## config.mk

```make
export PLATFORM = asap7
export DESIGN_NAME = pc_fetch_unit
export DESIGN_NICKNAME = d
export VERILOG_FILES = /design/src/rtl/pc_fetch_unit.sv
export SDC_FILE = /design/constraint.sdc
export NUM_CORES = 1
export LEC_CHECK = 0
export BUFFER_PORTS_ARGS = -buffer_cell BUFx2_ASAP7_75t_R
export CORE_UTILIZATION = 45
export CORNER = TC
export CTS_BUF_LIST = BUFx4_ASAP7_75t_R
export CTS_CLUSTER_SIZE = 14
export DETAILED_ROUTE_END_ITERATION = 10
export HOLD_SLACK_MARGIN = 3.0
export PLACE_DENSITY = 0.74
export SYNTH_ARGS = -nofsm -noshare
export SYNTH_HDL_FRONTEND = slang
export SYNTH_SLANG_ARGS = --single-unit
export TNS_END_PERCENT = 1
```

## constraint.sdc

```tcl
# times in ps, capacitances in fF
create_clock -name i_clk -period 380 [get_ports i_clk]
set_input_delay 76 -clock i_clk [delete_from_list [all_inputs] [get_ports i_clk]]
set_output_delay 76 -clock i_clk [all_outputs]
set_load 1 [all_outputs]
```

## src/rtl/pc_fetch_unit.sv

```systemverilog
// Program-counter unit: registered next-PC select (seq/branch/return/hold), fetch handshake,
// halt/resume control and a circular return-address stack. PC update latency is one cycle.
module pc_fetch_unit #(
    parameter int                    DATA_WIDTH   = 32,
    parameter logic [DATA_WIDTH-1:0] RESET_VECTOR = '0,
    parameter int                    INC          = 4,
    parameter int                    RAS_DEPTH    = 4
) (
    input  logic                  i_clk,
    input  logic                  i_rst_n,
    input  logic [1:0]            i_pc_src,
    input  logic [DATA_WIDTH-1:0] i_branch_target,
    input  logic                  i_call,
    input  logic                  i_halt,
    input  logic                  i_resume,
    input  logic                  i_fetch_ready,
    output logic                  o_fetch_valid,
    output logic [DATA_WIDTH-1:0] o_pc,
    output logic                  o_misaligned,
    output logic                  o_ras_underflow,
    output logic                  o_ras_empty,
    output logic                  o_ras_full
);

    localparam int PW = $clog2(RAS_DEPTH);
    localparam int CW = PW + 1;
    localparam logic [DATA_WIDTH-1:0] W_INC      = DATA_WIDTH'(INC);
    localparam logic [DATA_WIDTH-1:0] ALIGN_MASK = W_INC - 1'b1;
    localparam logic [CW-1:0]         RAS_MAX    = CW'(RAS_DEPTH);

    typedef enum logic [1:0] {ST_BOOT, ST_RUN, ST_HALTED} state_t;

    state_t                r_state, w_state_nxt;
    logic [DATA_WIDTH-1:0] r_pc, w_pc_nxt, w_pc_inc, w_ras_top;
    logic [DATA_WIDTH-1:0] r_ras [RAS_DEPTH];
    logic [PW-1:0]         r_sp, w_sp_nxt, w_wr_idx;
    logic [CW-1:0]         r_cnt, w_cnt_nxt;
    logic                  r_fetch_valid, r_misaligned, r_underflow;
    logic                  w_push, w_pop, w_mis, w_unf, w_accept, w_empty, w_full;

    assign w_pc_inc  = r_pc + W_INC;
    assign w_ras_top = r_ras[r_sp];
    assign w_accept  = r_fetch_valid & i_fetch_ready;
    assign w_empty   = (r_cnt == '0);
    assign w_full    = (r_cnt == RAS_MAX);

    always_comb begin
        w_state_nxt = r_state;
        w_pc_nxt    = r_pc;
        w_push      = 1'b0;
        w_pop       = 1'b0;
        w_mis       = 1'b0;
        w_unf       = 1'b0;
        case (r_state)
            ST_BOOT:   w_state_nxt = ST_RUN;
            ST_HALTED: if (i_resume && !i_halt) w_state_nxt = ST_RUN;
            ST_RUN: begin
                if (i_halt) begin
                    w_state_nxt = ST_HALTED;
                end else begin
                    case (i_pc_src)
                        2'b00: if (w_accept) begin
                            w_pc_nxt = w_pc_inc;
                            w_push   = i_call;
                        end
                        2'b01: if (|(i_branch_target & ALIGN_MASK)) begin
                            w_mis = 1'b1;
                        end else begin
                            w_pc_nxt = i_branch_target;
                            w_push   = i_call;
                        end
                        2'b10: begin
                            if (w_empty) begin
                                w_unf    = 1'b1;
                                w_pc_nxt = w_pc_inc;
                            end else begin
                                w_pc_nxt = w_ras_top;
                                w_pop    = 1'b1;
                            end
                            w_push = i_call;
                        end
                        default: ;
                    endcase
                end
            end
            default: w_state_nxt = ST_BOOT;
        endcase
    end

    // Push+pop together rewrites the top slot in place; a full push silently laps the oldest.
    always_comb begin
        w_sp_nxt  = r_sp;
        w_cnt_nxt = r_cnt;
        w_wr_idx  = r_sp + 1'b1;
        if (w_push && w_pop) begin
            w_wr_idx = r_sp;
        end else if (w_push) begin
            w_sp_nxt  = r_sp + 1'b1;
            w_cnt_nxt = w_full ? r_cnt : r_cnt + 1'b1;
        end else if (w_pop) begin
            w_sp_nxt  = r_sp - 1'b1;
            w_cnt_nxt = r_cnt - 1'b1;
        end
    end

    always_ff @(posedge i_clk or negedge i_rst_n) begin
        if (!i_rst_n) begin
            r_state       <= ST_BOOT;
            r_pc          <= RESET_VECTOR;
            r_fetch_valid <= 1'b0;
            r_misaligned  <= 1'b0;
            r_underflow   <= 1'b0;
            r_sp          <= '0;
            r_cnt         <= '0;
        end else begin
            r_state       <= w_state_nxt;
            r_pc          <= w_pc_nxt;
            r_fetch_valid <= (w_state_nxt == ST_RUN);
            r_misaligned  <= w_mis;
            r_underflow   <= w_unf;
            r_sp          <= w_sp_nxt;
            r_cnt         <= w_cnt_nxt;
        end
    end

    always_ff @(posedge i_clk) begin
        if (w_push) r_ras[w_wr_idx] <= w_pc_inc;
    end

    assign o_fetch_valid   = r_fetch_valid;
    assign o_pc            = r_pc;
    assign o_misaligned    = r_misaligned;
    assign o_ras_underflow = r_underflow;
    assign o_ras_empty     = w_empty;
    assign o_ras_full      = w_full;

endmodule

```

==> key figures, run 1 <==
Timing
  – Hold Fails Final Rpt: 0
  – Tmin final: approximately 360 ps
  – Endpoints failing setup: 0
  – Worst rel slew slack: around 36%
  – Max Slew Vio Count: 0
  – Tcrit/Tclk final: a little over nine tenths
  – Fmax: between 2 and 3 GHz
  – Actual slew at the worst max-slew pin: a little over 200 ps
  – RSZ-0062 raised after global routing: false
  – Final worst slack: roughly 16 ps
  – Clock skew: between 7 and 8 ps
  – Final setup TNS: 0 ps
  – Hold Worst Slack: roughly 15 ps

Clock network
  – CTS buffer count: 17
  – Skew-Pair Late Insertion Delay: just over 80 ps
  – Clk pin slew, worst setup/hold paths: approximately 31 ps
  – CTS tree: done
  – Post-CTS Setup Bufs: 0
  – Root buf cell: BUFx4
  – H-tree depth: 4
  – Sink Count: between 150 and 200
  – Clock Path Buffers: 2

Die
  – Core Area: 276 sq um
  – Chip Width: between 15 and 20 um
  – Core Rows: 61
  – Die ar.: approximately 350 sq um
  – I/O pin count: 77
  – Initial core utilization: between 40% and 50%
  – Vert. Die Dim: about 19 um

Job
  – Max Cap Viol: 0

Cells and area
  – Fin cells: around 1,200
  – Most frequent cells in the layout: NAND2x1, OA21x2, DFFHQNx1
  – Fraction of layout cells with a size suffix above 1: 39.6%
  – Nets: roughly 1,100
  – Area growth from synthesis to layout: 10.6%
  – Most common cell after layout, fill and taps aside: NAND2x1
  – Ant. Diodes: 0

Synth
  – Register area share after synthesis: between 40% and 50%
  – Yosys reg bits: 169
  – Post-Syn Instances: 970
  – Synth warnings: 1
  – Netlist cell types: 33
  – Mapped cell area: 127 sq um
  – Avg Inst Size Synth: around 0.13 sq um

Route
  – Top layer in use: M5
  – Final routed DRC violation total: 0
  – Vias: between 9,000 and 10,000
  – M4 WL post-DR: around 290 um
  – Antenna Nets Post-Route: 0
  – DRT M2 WL: 1.04 mm
  – Avg Vias per Cell: ~7.6
  – Final wirelength: roughly 2.7 mm
  – M3 routed WL: between 1 and 1.5 mm
  – Initial DRC count: around 270
  – Drt first pass iters: 4
  – Average wire per standard cell: 2.24 um

Pwr
  – Tot Pwr: 0.00280 W
  – Pleak: 112 nW
  – Max IR drop VDD: 7.08 mV
  – Pwr dens: ~20,000 mW/mm^2

Critical path
  – Peak per-stage delay on the critical path: 69 ps
  – Top delay family on crit path: simple AND/OR/NAND/NOR gates
  – Reg2reg end: o_pc[28]$_DFFE_PN0P_
  – Worst path bufs/invs: 0
  – FF-to-FF setup slack: between 15 and 20 ps
  – Most used cell, CP: OR4x2
  – R2r worst-path depth: 6
  – Critical Path AT: about 420 ps
  – CP Capture Type: flip-flop
  – Slowest cell on crit path: DFFASRHQNx1
  – Kind of critical path: reg -> reg
  – Critical Path Fanout Max: 6
  – Required time worst endpoint: between 400 and 500 ps
  – Crit path cell chain: OR5x1 > OR4x2 > OR4x2 > OR4x1 > XNOR2x1 > AO221x1
  – CP Launch Type: flip-flop
  – Worst R2R Start: o_pc[5]$_DFFE_PN0P_

GRT
  – Total GRT Usage: under 10%
  – First-pass GRT wire length: roughly 4.3 mm
  – Vias in the first global route: just over 8,000
  – Largest net degree at the start of global routing: between 100 and 150
  – Total gr overflow: 0

Outcome
  – Status: completed

Place
  – Placed insts: approximately 1,200
  – GP Congestion: around 0.55
  – DP Worst Slack: 24.7 ps
  – HPWL Detailed: around 1.7 mm
  – Port Buf Inserts: between 70 and 80

Worst hold path
  – Hold Path Origin: i_pc_src[1]
  – WHS Path Cells: 2
  – Hold EP: o_ras_underflow$_DFF_PN0_
  – Worst hold path type: in -> reg
synth_stat cells:
library cell / count / area share [%]
NAND2x1: 175 / 12
AOI211x1: 1 / 0.14
AO21x1: 42 / 2.9
AND4x1: 3 / 0.24
AND3x1: 7 / 0.48
OAI22x1: 2 / 0.23
OA211x2: 47 / 4.3
OR5x1: 4 / 0.37
INVx1: 87 / 3.0
OR4x2: 2 / 0.18
BUFx6f: 1 / 0.11
AOI22x1: 1 / 0.11
AO32x1: 17 / 1.6
NOR3x1: 3 / 0.38
NOR2x1: 5 / 0.34
BUFx3: 1 / 0.069
OR4x1: 11 / 0.88
XNOR2x2: 21 / 2.6
OA22x2: 1 / 0.11
DFFASRHQNx1: 41 / 12
AND2x2: 18 / 1.2
OR3x1: 28 / 1.9
AO221x1: 20 / 2.3
AO22x1: 1 / 0.10
XOR2x2: 1 / 0.13
OA21x2: 166 / 13
OR2x2: 25 / 1.7
TIEHIx1: 1 / 0.034
BUFx2: 74 / 4.2
OAI21x1: 28 / 2.6
DFFHQNx1: 128 / 29
XNOR2x1: 2 / 0.27
AOI21x1: 6 / 0.55
layer usage:
metal  global-route usage [%]  up-vias
M4                       2.40       52
M1                          -     3443
M7                          0        -
M5                       1.88        0
M3                       18.2      601
M6                          0        0
M2                       22.7     5063
final cells by class:
| type | count | area, sq um |
|---|---|---|
| Multi-Input combinational cell | 637 | 64.9 |
| Clock buffer | 17 | 1.74 |
| Clock inverter | 15 | 2.26 |
| Tap cell | 122 | 3.56 |
| Timing Repair Buffer | 112 | 9.72 |
| Inverter | 87 | 3.81 |
| Fill cell | 1393 | 135 |
| Tie cell | 41 | 1.79 |
| Sequential cell | 169 | 52.9 |
per-stage QoR:
step	cell area, sq um	util [%]
finish	141	51.0
CTS	141	51.0
detailed placement	137	49.6
floorplan	129	-
global placement	137	49.6
global route	141	51.0
report_power, final:
group / internal [W] / switching (W)
Sequential: 0.000944 / 0.000196
Combinational: 0.000736 / 0.000602
Clock: 0.000103 / 0.000214
Total: 0.00178 / 0.00101
logic make-up after synthesis:
logic type,count (synthesis),synth area share [%]
AO/OA/AOI/OAI,332,28.2
XOR/XNOR,24,3.05
buffers and inverters,163,7.41
flip-flops,169,41.5
other,1,0.0344
AND/OR/NAND/NOR,281,19.8
worst max-delay path by stage:
stage | start | to | slack, ps | depth (start not counted)
5_1_grt | o_pc[5]$_DFFE_PN0P_ | o_pc[28]$_DFFE_PN0P_ | 8 | 6
2_1_floorplan | o_pc[2]$_DFFE_PN0P_ | o_pc[28]$_DFFE_PN0P_ | 5 | 8
3_5_place_dp | o_pc[5]$_DFFE_PN0P_ | o_pc[28]$_DFFE_PN0P_ | 25 | 6
3_3_place_gp | i_pc_src[1] | r_ras[3][19]$_DFFE_PP_ | 28 | 8
4_1_cts | o_pc[5]$_DFFE_PN0P_ | o_pc[28]$_DFFE_PN0P_ | 18 | 6
6_report | o_pc[5]$_DFFE_PN0P_ | o_pc[28]$_DFFE_PN0P_ | 16 | 6
repair_timing:
item                      in CTS  in global routing
hold endpoints to repair       0                  1
resized for setup              0                  0
hold buffers                   0                  1
state kept, by name (all words and copies together) (netlist names):
name / flops
r_ras: 128
r_state: 2
r_cnt: 3
r_sp: 2
o_ras_underflow: 1
o_misaligned: 1
o_pc: 32
Power figures use the tool's default switching activity.
==> run 2, diff against run 1 <==
--- a/config.mk
+++ b/config.mk
@@ -6,13 +6,12 @@
 export NUM_CORES = 1
 export LEC_CHECK = 0
 export BUFFER_PORTS_ARGS = -buffer_cell BUFx2_ASAP7_75t_R
-export CORE_UTILIZATION = 45
+export CORE_UTILIZATION = 30
 export CORNER = TC
 export CTS_BUF_LIST = BUFx4_ASAP7_75t_R
 export CTS_CLUSTER_SIZE = 14
 export DETAILED_ROUTE_END_ITERATION = 10
 export HOLD_SLACK_MARGIN = 3.0
-export PLACE_DENSITY = 0.74
 export SYNTH_ARGS = -nofsm -noshare
 export SYNTH_HDL_FRONTEND = slang
 export SYNTH_SLANG_ARGS = --single-unit
==> key figures, run 2 (synthesis gave the netlist of run 1 again) <==
Clock network
  – CTS buffer count: 17 (unchanged)
  – Skew-Pair Late Insertion Delay: 80 ps (about the same)
  – Clk pin slew, worst setup/hold paths: 28 ps (-3 ps)
  – Clock Path Buffers: 2 (unchanged)
  – CTS tree: done
  – Sink Count: 169 (unchanged)
  – Hold_buf cts: 0 (unchanged)
  – Root buf cell: BUFx4
  – Post-CTS Setup Bufs: 0 (unchanged)
  – H-tree depth: 4 (unchanged)
  – CTS resizes: 0 (unchanged)

Timing
  – Hold Fails Final Rpt: 0 (unchanged)
  – Max Slew Vio Count: 0 (unchanged)
  – Tmin final: 363 ps (-0.942 ps)
  – Actual slew at the worst max-slew pin: 208 ps (+3.45 ps)
  – Endpoints failing setup: 0 (unchanged)
  – Fmax: 2.75 GHz (+0.26%)
  – Tcrit/Tclk final: 95.6% (-0.25 points)
  – Worst rel slew slack: 35.1% (-1.1 points)
  – Final setup TNS: 0 ps (unchanged)
  – Final worst slack: 16.7 ps (+0.942 ps)
  – RSZ-0062 raised after global routing: false
  – Clock skew: 6.88 ps (-0.460 ps)

Pwr
  – Cell Int Power: 0.00179 W (+0.44%)
  – Pleak: 113 nW (+1.1%)
  – Pwr dens: 19,700 mW/mm^2 (-0.81%)
  – Clock group share of total power: 10.6% (-0.7 points)
  – Comb power frac: 48.6% (+0.7 points)
  – Sequential Power Share: 40.8% (about the same)
  – Switch Pwr: 0.000989 W (-2.3%)
  – Max IR drop VDD: 5.53 mV (-22%)
  – Tot Pwr: 0.00278 W (-0.54%)
  – Sw frac: 35.6% (-0.62 points)

Critical path
  – Kind of critical path: reg -> reg
  – CP Launch Type: flip-flop
  – R2r worst-path depth: 6 (unchanged)
  – Reg2reg end: o_pc[28]$_DFFE_PN0P_
  – Worst R2R Start: o_pc[5]$_DFFE_PN0P_
  – Critical Path Fanout Max: 5 (-1)
  – CP Capture Type: flip-flop
  – Worst Setup SP: o_pc[5]$_DFFE_PN0P_
  – FF-to-FF setup slack: 17 ps (about the same)
  – Required time worst endpoint: 440 ps (about the same)
  – Critical Path AT: 423 ps (-2 ps)

Die
  – Initial core utilization: 30.6% (-16 points)
  – I/O pin count: 77 (unchanged)
  – Die ar.: 511 sq um (+44%)
  – Core Area: 416 sq um (+51%)
  – Chip Width: 22.6 um (+20%)
  – Vert. Die Dim: 22.6 um (+20%)
  – Core Rows: 75 (+23%)

Place
  – HPWL Detailed: 1.96 mm (+12%)
  – DP Worst Slack: 23.1 ps (-1.57 ps)
  – Placed Area: 138 sq um (+1.1%)
  – GP Congestion: 0.532 (-2.4%)
  – Port Buf Inserts: 76 (unchanged)

Route
  – Avg Vias per Cell: 7.38 (-3.3%)
  – Average wire per standard cell: 2.39 um (+6.5%)
  – Final wirelength: 2.96 mm (+9.8%)
  – M4 WL post-DR: 237 um (-19%)
  – Drt first pass iters: 4 (unchanged)
  – Antenna Nets Post-Route: 0 (unchanged)
  – Vias: 9,134 (-0.27%)
  – Initial DRC count: 171 (-37%)
  – DRT M2 WL: 1.27 mm (+22%)
  – Final routed DRC violation total: 0 (unchanged)
  – M3 routed WL: 1.39 mm (+6.2%)

Cells and area
  – Multi-input gate area: 64.9 sq um (unchanged)
  – Nets: 1,114 (+0.81%)
  – Final Cell Area: 141 sq um (+0.28%)
  – Fillers: 2,009 (+44%)
  – Fraction of layout cells with a size suffix above 1: 40.0% (+0.41 points)
  – Register Area: 52.9 sq um (unchanged)
  – Most common cell after layout, fill and taps aside: NAND2x1
  – Area growth from synthesis to layout: 10.9%
  – Max reg flops: 128 (unchanged)
  – Most frequent cells in the layout: NAND2x1, OA21x2, DFFHQNx1
  – Ant. Diodes: 0 (unchanged)
  – Top reg by flops: r_ras

Worst hold path
  – Worst hold path type: in -> reg
  – Hold EP: o_ras_underflow$_DFF_PN0_
  – Hold Path Origin: i_pc_src[1]
  – WHS Path Cells: 2 (unchanged)

GRT
  – Vias in the first global route: 8,120 (-1.4%)
  – Total GRT Usage: 7.08% (-2.2 points)
  – Total gr overflow: 0 (unchanged)
  – Largest net degree at the start of global routing: 113 (unchanged)
  – First-pass GRT wire length: 4.48 mm (+5.4%)

Job
  – Max Cap Viol: 0 (unchanged)

Outcome
  – Status: completed
run 2: cell count changes in the layout (fill, tap and decap cells not counted), sizes merged:
cell and delta:
BUF +14, INV -1, CKINVDC -4
run 2: how the worst max path moves through the flow:
stage                                        end  slack, ps
final                       o_pc[28]$_DFFE_PN0P_         17
after global routing        o_pc[28]$_DFFE_PN0P_         10
after CTS                   o_pc[28]$_DFFE_PN0P_         20
after detailed placement  r_ras[3][19]$_DFFE_PP_         23
after global placement    r_ras[2][19]$_DFFE_PP_         25
after floorplan             o_pc[28]$_DFFE_PN0P_          5
run 2: final cells by class:
class / instances / share of cell area [%]
Clock buffer: 22 / 1.59
Tap cell: 150 / 3.10
Clock inverter: 10 / 0.465
Tie cell: 41 / 1.27
Timing Repair Buffer: 121 / 7.37
Inverter: 87 / 2.70
Sequential cell: 169 / 37.5
Multi-Input combinational cell: 637 / 46.0
run 2: metal layers:
layer  part of all wire, %  up-vias  track usage [%]
M5                     2.0        0             1.42
M7                       0        -                0
M4                     8.0       65             2.09
M3                      47      447             13.4
M1                       -     3461                -
M2                      43     5161             17.6
M6                       0        0                0
run 2: worst max-delay path, stage by stage (launching register included):
cell and delay [ps]:
DFFASRHQNx1 68, OR5x1 68, OR4x2 53, OR4x2 50
OR4x1 44, XNOR2x1 25, AO221x1 33
run 2: metrics by stage:
step	hold slack (ps)	cells	util (%)
floorplan	54.8	1010	-
global placement	64.2	1204	33.2
detailed placement	64.0	1204	33.2
CTS	4.18	1236	33.9
global route	9.91	1237	34.0
finish	17.3	1237	34.0
run 2: power by group through the flow:
stage               clock network (W)  logic (W)  registers [W]
floorplan                           0    0.00115        0.00114
global placement                    0    0.00135        0.00116
detailed placement                  0    0.00136        0.00116
CTS                          0.000298    0.00136        0.00113
global route                 0.000315    0.00143        0.00115
finish                       0.000295    0.00135        0.00113
==> run 3, diff against run 2 <==
--- a/config.mk
+++ b/config.mk
@@ -12,6 +12,7 @@
 export CTS_CLUSTER_SIZE = 14
 export DETAILED_ROUTE_END_ITERATION = 10
 export HOLD_SLACK_MARGIN = 3.0
+export REMOVE_ABC_BUFFERS = 1
 export SYNTH_ARGS = -nofsm -noshare
 export SYNTH_HDL_FRONTEND = slang
 export SYNTH_SLANG_ARGS = --single-unit
==> key figures, run 3 (synthesis gave the netlist of run 1 again) <==
Outcome
  – Status: completed

Timing
  – Max Slew Vio Count: 0 (unchanged)
  – Tcrit/Tclk final: 95.5% (about the same)
  – Fmax: 2.75 GHz (about the same)
  – Final setup TNS: 0 ps (unchanged)
  – Worst rel slew slack: 34.1% (-0.99 points)
  – Actual slew at the worst max-slew pin: 211 ps (+3.18 ps)
  – RSZ-0062 raised after global routing: false
  – Clock skew: 7.12 ps (+0.245 ps)
  – Tmin final: 363 ps (-0.267 ps)
  – Endpoints failing setup: 0 (unchanged)
  – Hold Fails Final Rpt: 0 (unchanged)

Pwr
  – Switch Pwr: 0.000999 W (+1.0%)
  – Clock group share of total power: 10.7% (about the same)
  – Tot Pwr: 0.00278 W (+0.14%)
  – Sw frac: 35.9% (+0.31 points)
  – Pleak: 114 nW (+0.14%)
  – Max IR drop VDD: 5.56 mV (+0.55%)
  – Pwr dens: 19,700 mW/mm^2 (about the same)
  – Sequential Power Share: 40.8% (about the same)
  – Comb power frac: 48.5% (about the same)
  – Cell Int Power: 0.00179 W (-0.33%)

Route
  – Drt first pass iters: 4 (unchanged)
  – Initial DRC count: 164 (-4.1%)
  – DRT M2 WL: 1.24 mm (-2.7%)
  – Avg Vias per Cell: 7.38 (about the same)
  – Average wire per standard cell: 2.41 um (+0.93%)
  – Vias: 9,141 (+0.077%)
  – M3 routed WL: 1.48 mm (+7.1%)
  – Antenna Nets Post-Route: 0 (unchanged)
  – Final routed DRC violation total: 0 (unchanged)
  – Final wirelength: 2.99 mm (+1.0%)
  – M4 WL post-DR: 200 um (-16%)

Critical path
  – Worst Setup EP: o_pc[31]$_DFFE_PN0P_
  – Worst R2R Start: o_pc[5]$_DFFE_PN0P_
  – CP Launch Type: flip-flop
  – Reg2reg end: o_pc[31]$_DFFE_PN0P_
  – Critical Path Fanout Max: 5 (unchanged)
  – Total stage count of the critical path: 6 (unchanged)
  – Peak per-stage delay on the critical path: 70 ps (+2 ps)
  – Slowest cell on crit path: DFFASRHQNx1
  – Kind of critical path: reg -> reg
  – Top delay family on crit path: simple AND/OR/NAND/NOR gates
  – FF-to-FF setup slack: 17 ps (about the same)
  – Worst Setup SP: o_pc[5]$_DFFE_PN0P_
  – Required time worst endpoint: 441 ps (about the same)
  – Crit path cell chain: OR5x1 > OR4x1 > OR3x1 > OR3x1 > XNOR2x2 > AO221x1
  – Most used cell, CP: OR3x1
  – R2r worst-path depth: 6 (unchanged)
  – CP Capture Type: flip-flop
  – Worst path bufs/invs: 0 (unchanged)
  – Critical Path AT: 424 ps (about the same)

Clock network
  – CTS tree: done
  – Sink Count: 169 (unchanged)
  – Clk pin slew, worst setup/hold paths: 29 ps (about the same)
  – Clock Path Buffers: 2 (unchanged)
  – CTS resizes: 0 (unchanged)
  – Skew-Pair Late Insertion Delay: 81 ps (about the same)
  – CTS buffer count: 17 (unchanged)
  – Root buf cell: BUFx4
  – H-tree depth: 4 (unchanged)

Cells and area
  – Max reg flops: 128 (unchanged)
  – Most common cell after layout, fill and taps aside: NAND2x1
  – Most frequent cells in the layout: NAND2x1, OA21x2, DFFHQNx1
  – Ant. Diodes: 0 (unchanged)
  – Nets: 1,116 (+0.18%)
  – Area growth from synthesis to layout: 11.1%
  – Fraction of layout cells with a size suffix above 1: 40.2% (+0.15 points)
  – Top reg by flops: r_ras

Die
  – Vert. Die Dim: 22.6 um (unchanged)
  – Core Area: 416 sq um (unchanged)
  – I/O pin count: 77 (unchanged)
  – Core Rows: 75 (unchanged)
  – Initial core utilization: 30.6% (unchanged)
  – Die ar.: 511 sq um (unchanged)
  – Chip Width: 22.6 um (unchanged)

GRT
  – Vias in the first global route: 8,144 (+0.30%)
  – Largest net degree at the start of global routing: 57 (-50%)
  – Total gr overflow: 0 (unchanged)
  – Total GRT Usage: 7.11% (+0.037 points)
  – First-pass GRT wire length: 4.54 mm (+1.4%)

Worst hold path
  – Worst hold path type: in -> reg

Place
  – Port Buf Inserts: 76 (unchanged)
  – HPWL Detailed: 1.98 mm (+0.99%)
  – GP Congestion: 0.532 (about the same)

Job
  – Max Cap Viol: 0 (unchanged)
==> run 3: cell types whose count changed in the layout (fill, tap and decap cells not counted), moves of 2 or more <==
cell	delta
INVx4	+4
INVx5	+2
BUFx6f	+3
BUFx4	-3
INVx2	-2
==> run 3: what timing repair did <==
action / in CTS / in global routing
hold endpoints to repair: 0 / 1
endpoints found under the setup margin: 0 / 0
setup buffers: 0 / 0
hold buffers: 0 / 1
==> run 3: power groups by stage <==
| stage | clock [W] | combinational [W] | sequential (W) |
|---|---|---|---|
| 2_1_floorplan | 0 | 0.00103 | 0.00120 |
| 3_3_place_gp | 0 | 0.00135 | 0.00116 |
| 3_5_place_dp | 0 | 0.00135 | 0.00116 |
| 4_1_cts | 0.000303 | 0.00136 | 0.00114 |
| 5_1_grt | 0.000316 | 0.00142 | 0.00115 |
| 6_report | 0.000298 | 0.00135 | 0.00114 |
==> run 3: layer usage <==
layer  up-vias  global-route usage (%)  share of wire, %
M3         423                    14.5                50
M7           -                       0                 0
M5           0                    1.53               2.1
M1        3465                       -                 -
M2        5195                    16.8                41
M4          58                    1.67               6.7
M6           0                       0                 0
==> run 3: how the worst min path moves through the flow <==
stage / start / end / slack (ps) / cells past startpoint
3_5_place_dp: r_ras[1][17]$_DFFE_PP_ / r_ras[1][17]$_DFFE_PP_ / 64 / 2
3_3_place_gp: r_ras[1][20]$_DFFE_PP_ / r_ras[1][20]$_DFFE_PP_ / 64 / 2
6_report: i_pc_src[1] / o_ras_underflow$_DFF_PN0_ / 17 / 2
4_1_cts: i_halt / r_state[0]$_DFF_PN0_ / 4 / 2
5_1_grt: i_pc_src[1] / o_ras_underflow$_DFF_PN0_ / 11 / 2
2_1_floorplan: i_rst_n / o_misaligned$_DFF_PN0_ / 55 / 0
==> run 3: cell type report <==
class / count / area [sq um]
clock buffer: 19 / 1.94
clock inverter: 12 / 0.977
fill: 2025 / 274
inverter: 87 / 3.81
multi-input combinational: 637 / 64.9
sequential: 169 / 52.9
tap: 150 / 4.37
tie: 41 / 1.79
timing repair buffer: 123 / 10.6
==> run 3: through the flow <==
stage / worst slack [ps] / hold WS [ps] / instance area, sq um / instances / util [%]
final: 17.0 / 16.9 / 141 / 1238 / 34.0
after global routing: 10.4 / 10.7 / 141 / 1238 / 34.0
after CTS: 20.0 / 4.23 / 141 / 1237 / 34.0
after detailed placement: 25.0 / 63.9 / 138 / 1206 / 33.3
after global placement: 25.6 / 64.0 / 138 / 1206 / 33.3
after floorplan: -670 / 54.8 / 123 / 934 / -
